File: src/rtl/uart_tx_engine.sv
// UART transmitter: one-entry holding register in front of a frame
// sequencer that emits start, DATA_BITS data (LSB first), optional parity
// and STOP_BITS stop bits, advancing one bit per qualified baud tick.
`timescale 1ns/1ps
module uart_tx_engine #(
    parameter int DATA_BITS  = 8,
    parameter int PARITY_EN  = 0,
    parameter int PARITY_ODD = 0,
    parameter int STOP_BITS  = 1
) (
    input  logic       Clock,
    input  logic       Reset,
    input  logic       Enable,
    input  logic       baud_tick,
    input  logic [7:0] tx_data,
    input  logic       tx_valid,
    output logic       tx_ready,
    output logic       tx_out,
    output logic       busy,
    output logic       frame_done
);

    typedef enum logic [2:0] {
        S_IDLE, S_START, S_DATA, S_PARITY, S_STOP
    } state_t;

    localparam logic [2:0] LAST_BIT  = 3'(DATA_BITS - 1);
    localparam logic       LAST_STOP = 1'(STOP_BITS - 1);
    localparam logic [7:0] DATA_MASK = 8'((1 << DATA_BITS) - 1);
    localparam logic       HAS_PAR   = (PARITY_EN != 0);
    localparam logic       ODD_PAR   = (PARITY_ODD != 0);

    state_t     state, state_nxt;
    logic [7:0] hold, shifter;
    logic       hold_full;
    logic [2:0] bit_cnt, bit_cnt_nxt;
    logic       stop_cnt, stop_cnt_nxt;
    logic       tx_nxt, done_nxt, load;
    logic       qtick, accept, last_bit, last_stop, parity;

    assign qtick     = baud_tick && Enable;
    assign tx_ready  = Enable && !hold_full;
    assign accept    = tx_valid && tx_ready;
    assign busy      = (state != S_IDLE) || hold_full;
    assign last_bit  = (bit_cnt == LAST_BIT);
    assign last_stop = (stop_cnt == LAST_STOP);
    assign parity    = (^(shifter & DATA_MASK)) ^ ODD_PAR;

    // State register plus the frame datapath that moves with it
    always_ff @(posedge Clock or posedge Reset) begin
        if (Reset) begin
            state      <= S_IDLE;
            shifter    <= '0;
            bit_cnt    <= '0;
            stop_cnt   <= 1'b0;
            tx_out     <= 1'b1;
            frame_done <= 1'b0;
        end else begin
            state      <= state_nxt;
            bit_cnt    <= bit_cnt_nxt;
            stop_cnt   <= stop_cnt_nxt;
            tx_out     <= tx_nxt;
            frame_done <= done_nxt;
            if (load) shifter <= hold;
        end
    end

    // Holding register: a load empties it, an accept fills it; the two never
    // coincide because accept needs it empty and load needs it full
    always_ff @(posedge Clock or posedge Reset) begin
        if (Reset) begin
            hold      <= '0;
            hold_full <= 1'b0;
        end else if (load) begin
            hold_full <= 1'b0;
        end else if (accept) begin
            hold      <= tx_data;
            hold_full <= 1'b1;
        end
    end

    // Next-state decode; only qualified ticks move the sequencer
    always_comb begin
        state_nxt = state;
        if (qtick) begin
            case (state)
                S_IDLE:   if (hold_full) state_nxt = S_START;
                S_START:  state_nxt = S_DATA;
                S_DATA:   if (last_bit) state_nxt = HAS_PAR ? S_PARITY : S_STOP;
                S_PARITY: state_nxt = S_STOP;
                S_STOP:   if (last_stop) state_nxt = hold_full ? S_START : S_IDLE;
                default:  state_nxt = S_IDLE;
            endcase
        end
    end

    // Line value, counters, load strobe and end-of-frame pulse for this tick
    always_comb begin
        tx_nxt       = tx_out;
        done_nxt     = 1'b0;
        bit_cnt_nxt  = bit_cnt;
        stop_cnt_nxt = stop_cnt;
        load         = 1'b0;
        if (qtick) begin
            case (state)
                S_IDLE: begin
                    if (hold_full) begin
                        load   = 1'b1;
                        tx_nxt = 1'b0;
                    end
                end
                S_START: begin
                    tx_nxt      = shifter[0];
                    bit_cnt_nxt = '0;
                end
                S_DATA: begin
                    if (last_bit) begin
                        // stop counter restarts on every entry to STOP
                        stop_cnt_nxt = 1'b0;
                        tx_nxt       = HAS_PAR ? parity : 1'b1;
                    end else begin
                        bit_cnt_nxt = bit_cnt + 3'd1;
                        tx_nxt      = shifter[bit_cnt + 3'd1];
                    end
                end
                S_PARITY: begin
                    tx_nxt       = 1'b1;
                    stop_cnt_nxt = 1'b0;
                end
                S_STOP: begin
                    if (!last_stop) begin
                        stop_cnt_nxt = stop_cnt + 1'b1;
                        tx_nxt       = 1'b1;
                    end else begin
                        // frame ends here; a waiting word starts immediately
                        done_nxt = 1'b1;
                        if (hold_full) begin
                            load   = 1'b1;
                            tx_nxt = 1'b0;
                        end else begin
                            tx_nxt = 1'b1;
                        end
                    end
                end
                default: tx_nxt = 1'b1;
            endcase
        end
    end

endmodule

File: config.mk
export PLATFORM = asap7
export DESIGN_NAME = uart_tx_engine
export DESIGN_NICKNAME = d
export VERILOG_FILES = /design/src/rtl/uart_tx_engine.sv
export SDC_FILE = /design/constraint.sdc
export NUM_CORES = 1
export LEC_CHECK = 0
export CAP_MARGIN = 20
export CORE_ASPECT_RATIO = 1.1
export CORE_MARGIN = 1.5
export CORE_UTILIZATION = 35
export CORNER = BC
export DETAILED_ROUTE_END_ITERATION = 8
export DONT_BUFFER_PORTS = 1
export GPL_TIMING_DRIVEN = 0
export HOLD_SLACK_MARGIN = 8.0
export PLACE_DENSITY = 0.61
export SYNTH_ARGS = -nofsm -noshare
export SYNTH_HDL_FRONTEND = slang
export SYNTH_SLANG_ARGS = --single-unit
export TNS_END_PERCENT = 10
File: constraint.sdc
# times in ps, capacitances in fF
create_clock -name Clock -period 160 [get_ports Clock]
set_clock_uncertainty 15 [all_clocks]
set_input_delay 16 -clock Clock [delete_from_list [all_inputs] [get_ports Clock]]
set_output_delay 16 -clock Clock [all_outputs]
set_load 2 [all_outputs]
==> results of run 1 <==
[layer usage]
layer	GRT usage [%]	routed length, um	vias to the layer above
M7	0	0	-
M6	0	0	0
M5	1.64	15	0
M4	1.73	26	10
M3	8.15	164	57
M2	8.06	120	733
M1	-	-	549
[report_power, final]
part	total [mW]	internal, mW	switching [mW]
Clock	0.104	0.0337	0.0707
Combinational	0.514	0.273	0.241
Sequential	0.466	0.384	0.0824
[final timing paths]
| kind | slack [ps] | cells after the start | end |
|---|---|---|---|
| worst max-delay path | -22 | 6 | tx_out |
| worst min register to register | 24 | 1 | tx_out |
| worst min-delay path | 10 | 5 | state[0] |
| min in group asynchronous | 19 | 7 | tx_out |
| worst max register to register | -22 | 6 | tx_out |
| max in group asynchronous | 69 | 7 | shifter[5] |
[synth_stat cells]
| cell | instances |
|---|---|
| AND2x2 | 12 |
| AND3x1 | 3 |
| AND4x1 | 3 |
| AND4x2 | 1 |
| AND5x1 | 1 |
| AO21x1 | 5 |
| AO21x2 | 1 |
| AO32x1 | 1 |
| AOI21x1 | 11 |
| AOI22x1 | 1 |
| BUFx2 | 3 |
| BUFx3 | 1 |
| BUFx6f | 2 |
| DFFASRHQNx1 | 25 |
| INVx1 | 12 |
| INVx2 | 1 |
| NAND2x1 | 12 |
| NAND2x2 | 1 |
| NOR2x1 | 1 |
| OA211x2 | 2 |
| OA21x2 | 9 |
| OA222x2 | 1 |
| OAI21x1 | 3 |
| OAI22x1 | 1 |
| OR2x2 | 2 |
| OR3x1 | 2 |
| OR4x1 | 3 |
| TIEHIx1 | 1 |
[layout make-up]
cell class                      count  area share (%)
Inverter                           13            2.45
Multi-Input combinational cell     76            30.1
Tap cell                           54            6.15
Timing Repair Buffer               56            16.3
Clock buffer                        4            1.14
Buffer                              5            2.62
Tie cell                           25            4.27
Sequential cell                    25            37.0
[worst min-delay path, delay by kind of cell]
family                 cells  cell delay (ps)
buffers and inverters      3               39
AO/OA/AOI/OAI              1               15
AND/OR/NAND/NOR            1                6
[placed cells by master, fill, tap and decap left out, types with 4 or more instances in the layout]
cell type	count
NAND2x1	12
AOI21x1	11
DFFASRHQNx1	25
BUFx3	7
INVx2	4
OA21x2	9
BUFx2	54
INVx1	9
AO21x1	5
BUFx6f	4
TIEHIx1	25
AND2x2	12
[sequential cells by signal (all words and copies together), names as in the netlist]
name,count
hold_full,1
frame_done,1
hold,8
bit_cnt,3
shifter,8
state,3
tx_out,1
[per-stage QoR]
step           setup WS [ps]  setup TNS (ps)  power, mW
2_1_floorplan          -16.5            -132      0.875
3_3_place_gp           -22.2            -295      0.910
3_5_place_dp           -23.0            -315      0.916
4_1_cts                -22.5            -130       1.08
5_1_grt                -24.5            -195       1.12
6_report               -21.5            -136       1.08
[logic make-up after synthesis]
family | after synthesis
simple gates | 41
compound gates | 35
flops | 25
buf+inv | 19
other cells | 1
[timing repair]
action	CTS	global route
gates resized for setup	5	1
hold buffers	50	0
endpoints found under the setup margin	24	16
hold endpoints to repair	50	0
setup buffers	4	2
pin swaps	6	4
==> flow_metrics.tcl, run 1 <==
set metrics [dict create \
    vias_per_cell 5.23 \
    startpoint_type "flip-flop" \
    ys_warn_count 1 \
    powerDensity_mw_per_mm2 42400 \
    num-nets-final 218 \
    via_count 1349 \
    multiInputGateArea_um2 7.70 \
    synth_comb_area_leader "compound AO/OA/AOI/OAI gates" \
    crit_chain "BUFx6f -> INVx2 -> OR4x1 -> OA211x2 -> OA211x2 -> AOI22x1" \
    die_y_um 10.6 \
    reg2reg_from "bit_cnt[1]" \
    drive_gt1_share_pct 48.0 \
    worst-path-max-fanout 7 \
    synth-simple-area-share_pct 20.6 \
    fin_ws_ps -21.5 \
    synthAdderAreaFrac_pct 0 \
    cellLeakagePower_nw 12.9 \
    rsz0062_at_grt "true" \
    drtIter0Drc 22 \
    cts_tree "done" \
    synth_compound_area_share_pct 21.2 \
    path_clk_slew_ps 31 \
    slew_viol_final 0 \
    holdWs_ps 9.78 \
    grt_overflow_total 0 \
    fmaxAchievable_mhz 5510 \
    htree_num_levels 1 \
    antenna_left 0 \
    crit_family "compound AO/OA/AOI/OAI gates" \
    start_util_pct 36.8 \
    dpl_cell_area_um2 21.0 \
    finalWeightedCongestion 0.487 \
    timing.final.hold_violations 0 \
    maxCapViolations 0 \
    diodes 0 \
    final_cells 258 \
    wl_um 326 \
    netlist_area_um2 18.4 \
    violations "setup timing" \
    clk_path_buf_depth 2 \
    grt_pass1_vias 1265 \
    worst_pin_slew_ps 79.5 \
    crit_required_ps 169 \
    route.detailed.wl_per_inst_um 1.26 \
    hold_start "Enable" \
    worstSetupPathType "reg -> reg" \
    core_um2 50.0 \
    die_width_um 9.91 \
    syn_avg_cell_area_um2 0.152 \
    critPathBufInv 2 \
    synth_cells 121 \
    ff_latch_area_um2 9.48 \
    io_buffers 0 \
    min_period_over_period_pct 113 \
    cp_slowest_cell "DFFASRHQNx1" \
    synth_xor_area_share_pct 0 \
    cpPeakStageDelay_ps 46 \
    dieArea_um2 105 \
    cp_common_cell "OA211x2" \
    seq_area_frac_synth_pct 51.5 \
    endpoint_kind "flip-flop" \
    period_needed_ps 182 \
    rows 27 \
    slew_headroom_pct 75.2 \
    cts_buffers 3 \
    cp.arrival_ps 190 \
    fin_util_pct 51.2 \
    netlist_top_cells_area "DFFASRHQNx1 52%, AOI21x1 7.0%, AND2x2 5.7%" \
    postSynthRegisterBits 25 \
    clock-root-buffer "BUFx2" \
    placed_cells 199 \
    hold_class "in -> reg" \
    ios 17 \
    synth_cell_type_count 28 \
    syn2layout_area_growth_pct 39.1 \
    nFillCells 249 \
    status "finished with violations" \
    grt_pass1_wl_um 556 \
    clock_latency_ps 36 \
    cts.sinks 25 \
    track_usage_pct 4.01 \
    grt_max_degree 25 \
    synth_top_area_share_pct 51.5 \
    dp_hpwl_um 220 \
    drcViolationCount 0 \
    setup_viol 15 \
    crit_start "bit_cnt[1]" \
    fin_area_um2 25.6 \
    synth_largest_area_cell "DFFASRHQNx1" \
    ir_drop_mv 6.57 \
    first_pass_iters 2 \
]
Power figures use the tool's default switching activity.
==> inputs of run 2 (changes only) <==
clock period = 165 ps   (was 160 ps; I/O delays follow)
==> flow_metrics.tcl, run 2 (synthesized netlist as in run 1, its figures left out) <==
set metrics [dict create \
    status "finished with violations" \
    violations "setup timing" \
    layout_common_cells "54 x BUFx2, 25 x DFFASRHQNx1, 25 x TIEHIx1" \
    num-nets-final 218 \
    track_usage_pct 3.96 \
    hold_start "Enable" \
    grt_pass1_wl_um 544 \
    dpl_cell_area_um2 21.0 \
    drive_gt1_share_pct 48.0 \
    die_width_um 9.91 \
    finalWeightedCongestion 0.487 \
    maxCapViolations 0 \
    htree_num_levels 1 \
    final_common_cell "BUFx2" \
    die_y_um 10.6 \
    dp_hpwl_um 220 \
    grt_overflow_total 0 \
    core_um2 50.0 \
    io_buffers 0 \
    rrSetupSlack_ps -17 \
    grt_pass1_vias 1237 \
    setup_viol 12 \
    grt_max_degree 25 \
    slew_viol_final 0 \
    min_period_over_period_pct 110 \
    antenna_left 0 \
    diodes 0 \
    route.detailed.wl_per_inst_um 1.26 \
    drtIter0Drc 29 \
    reg2reg_from "bit_cnt[1]" \
    ios 17 \
    clk_path_buf_depth 2 \
    path_clk_slew_ps 30 \
    worstSetupPathType "reg -> reg" \
    vias_per_cell 5.23 \
    timing.final.hold_violations 0 \
    powerDensity_mw_per_mm2 41400 \
    cts.sinks 25 \
    clock_latency_ps 36 \
    drcViolationCount 0 \
    fmaxAchievable_mhz 5500 \
    crit_required_ps 174 \
    wl_um 324 \
    startpoint_type "flip-flop" \
    cellLeakagePower_nw 12.9 \
    crit_start "bit_cnt[1]" \
    ir_drop_mv 6.39 \
    reg.largest.list "hold: 8 flops, shifter: 8 flops" \
    fin_util_pct 51.2 \
    dieArea_um2 105 \
    rows 27 \
    cts_tree "done" \
    period_needed_ps 182 \
    clock-root-buffer "BUFx2" \
    first_pass_iters 3 \
    cp.arrival_ps 190 \
    fin_ws_ps -16.7 \
    start_util_pct 36.8 \
    via_count 1349 \
    rsz0062_at_grt "true" \
    fin_area_um2 25.6 \
    slew_headroom_pct 76.2 \
    syn2layout_area_growth_pct 39.1 \
    cts_buffers 3 \
    hold_class "in -> reg" \
    endpoint_kind "flip-flop" \
    worst-path-max-fanout 7 \
    worst_pin_slew_ps 76.3 \
]
-- run 2: layout make-up --
type | count | area [um2]
fillers | 247 | 24.4
flip-flops and latches | 25 | 9.48
multi-input cells | 76 | 7.70
repair buffers | 56 | 4.17
well taps | 54 | 1.57
tie cells | 25 | 1.09
plain buffers | 5 | 0.671
inverters | 13 | 0.627
clock buffers | 4 | 0.292
-- run 2: path summary, 6_finish.rpt --
check / to / cells past startpoint
setup reg to reg: tx_out / 6
min in group asynchronous: tx_out / 7
max in group asynchronous: bit_cnt[2] / 7
setup / recovery: tx_out / 6
hold reg to reg: tx_out / 1
hold / removal: state[0] / 5
-- run 2: repair_timing --
| item | in CTS | in global routing |
|---|---|---|
| endpoints found under the hold margin | 50 | 0 |
| resized for setup | 5 | 1 |
| pin swaps | 6 | 4 |
| setup buffers | 4 | 2 |
| hold buffers | 50 | 0 |
| endpoints found under the setup margin | 24 | 16 |
-- run 2: metrics by stage --
step | hold slack (ps) | power, mW | TNS [ps] | std cells | worst slack, ps
3_5_place_dp | 6.60 | 0.889 | -202 | 199 | -18.0
2_1_floorplan | 6.38 | 0.848 | -65.9 | 145 | -11.5
3_3_place_gp | 6.50 | 0.882 | -185 | 199 | -17.2
6_report | 10.7 | 1.06 | -68.3 | 258 | -16.7
5_1_grt | 10.1 | 1.10 | -120 | 258 | -19.6
4_1_cts | 8.91 | 1.05 | -73.9 | 256 | -17.5
-- run 2: critical path, cell delays in order (launching register included) --
cell	delay (ps)
DFFASRHQNx1	46
BUFx6f	16
INVx2	6
OR4x1	25
OA211x2	26
OA211x2	23
AOI22x1	11
-- run 2: layer usage --
metal	part of all wire, %	routed length, um	global-route usage, %	vias to the layer above
M6	0	0	0	0
M7	0	0	0	-
M3	50	161	8.03	50
M2	37	120	7.88	738
M5	4.9	16	1.68	0
M1	-	-	-	549
M4	8.0	26	1.73	12
-- run 2: power breakdown --
group | internal (mW) | switching [mW] | total (mW) | leakage [nW]
registers | 0.372 | 0.0798 | 0.452 | 2.98
clock network | 0.0326 | 0.0678 | 0.100 | 0.174
logic | 0.272 | 0.235 | 0.508 | 9.75
==> inputs of run 3 (changes only) <==
CORE_ASPECT_RATIO = 0.5   (was 1.1)
PLACE_DENSITY = 0.59   (was 0.61)
clock period = 170 ps   (was 165 ps; I/O delays follow)
==> flow_metrics.tcl, run 3 (synthesized netlist as in run 1, its figures left out) <==
set metrics [dict create \
    syn2layout_area_growth_pct 39.9 \
    violations "setup timing" \
    period_needed_ps 180 \
    reg.largest.list "hold: 8 flops, shifter: 8 flops" \
    setup_viol 7 \
    finalWeightedCongestion 0.507 \
    ir_drop_mv 9.81 \
    antenna_left 0 \
    dp_hpwl_um 227 \
    dieArea_um2 108 \
    fin_area_um2 25.7 \
    io_buffers 0 \
    clock_latency_ps 38 \
    cp_slowest_cell "DFFASRHQNx1" \
    dpl_cell_area_um2 20.5 \
    drcViolationCount 0 \
    critPathBufInv 1 \
    track_usage_pct 4.30 \
    htree_num_levels 1 \
    cpPeakStageDelay_ps 47 \
    ios 17 \
    vias_per_cell 5.59 \
    cts_tree "done" \
    crit_required_ps 184 \
    grt_overflow_total 0 \
    layout_common_cells "55 x BUFx2, 25 x DFFASRHQNx1, 25 x TIEHIx1" \
    clk_path_buf_depth 2 \
    clock-root-buffer "BUFx2" \
    rows 18 \
    via_count 1386 \
    wl_um 360 \
    cts_buffers 3 \
    num-nets-final 226 \
    crit_family "simple AND/OR/NAND/NOR gates" \
    timing.final.hold_violations 0 \
    diodes 0 \
    post-place-ws_ps -13.3 \
    drtIter0Drc 31 \
    fin_util_pct 51.9 \
    rsz0062_at_grt "true" \
    totalPowerFinal_mw 1.06 \
    hold_class "in -> reg" \
    min_period_over_period_pct 106 \
    fin_ws_ps -9.59 \
    start_util_pct 37.1 \
    slew_headroom_pct 73.8 \
    startpoint_type "flip-flop" \
    cellLeakagePower_nw 13.5 \
    die_y_um 8.13 \
    grt_pass1_vias 1374 \
    slew_viol_final 0 \
    crit_chain "BUFx6f -> OR3x1 -> AND4x2 -> OAI21x1 -> NOR2x1 -> AO21x2" \
    die_width_um 13.3 \
    route.detailed.wl_per_inst_um 1.45 \
    endpoint_kind "flip-flop" \
    maxCapViolations 0 \
    cp.arrival_ps 193 \
    grt_pass1_wl_um 610 \
    worstSetupPathType "reg -> reg" \
    first_pass_iters 4 \
    cts.sinks 25 \
    powerDensity_mw_per_mm2 41300 \
    path_clk_slew_ps 34 \
    worst_pin_slew_ps 83.8 \
    final_common_cell "BUFx2" \
    drive_gt1_share_pct 49.5 \
    fmaxAchievable_mhz 5570 \
    grt_max_degree 25 \
    worst-path-max-fanout 6 \
    core_um2 49.6 \
    status "finished with violations" \
]
==> run 3: per-stage QoR <==
stage	hold WS (ps)	setup TNS, ps	cells
floorplan	6.88	-16.3	145
global placement	6.98	-134	181
detailed placement	7.07	-142	181
CTS	9.20	-32.2	247
global route	9.58	-75.1	248
finish	9.97	-36.1	248
==> run 3: worst register-to-register path, delay by kind of cell (launching register included) <==
| kind | cells | stage delay, ps |
|---|---|---|
| compound gates | 2 | 29 |
| flops | 1 | 47 |
| simple gates | 3 | 63 |
| buf+inv | 1 | 17 |
==> run 3: layer usage <==
layer	vias to the layer above	global-route usage [%]	wire length [um]
M7	-	0	0
M6	0	0	0
M5	0	1.08	10
M4	7	2.11	32
M3	56	8.28	163
M2	758	9.54	153
M1	565	-	-
==> run 3: power by group <==
group	internal (mW)	total (mW)	leakage, nW	switching, mW
logic	0.283	0.515	10.3	0.233
clock network	0.0299	0.103	0.212	0.0734
registers	0.361	0.444	2.98	0.0829
total	0.674	1.06	13.5	0.389
==> run 3: layout make-up <==
class                   count  area, um2
clock inverters             1      0.102
flip-flops and latches     25       9.48
tie cells                  25       1.09
fillers                   252       23.9
multi-input cells          76       7.70
inverters                  13      0.627
plain buffers               6      0.729
clock buffers               3      0.219
repair buffers             63       4.75
well taps                  36       1.05
==> run 3: path summary, 6_finish.rpt <==
| check | from | to | depth (start not counted) | slack (ps) |
|---|---|---|---|---|
| setup / recovery | bit_cnt[1] | state[1] | 6 | -10 |
| hold / removal | tx_data[0] | hold[0] | 5 | 10 |
| setup reg to reg | bit_cnt[1] | state[1] | 6 | -10 |
| hold reg to reg | tx_out | tx_out | 1 | 24 |
| max in group asynchronous | Reset | state[2] | 7 | 78 |
| min in group asynchronous | Reset | tx_out | 7 | 20 |
==> run 3: timing repair <==
item / in CTS / in global routing
pin swaps: 10 / 1
resized for setup: 6 / 1
setup buffers: 10 / 1
endpoints found under the hold margin: 50 / 0
hold buffers: 52 / 0
setup endpoints to repair: 22 / 17
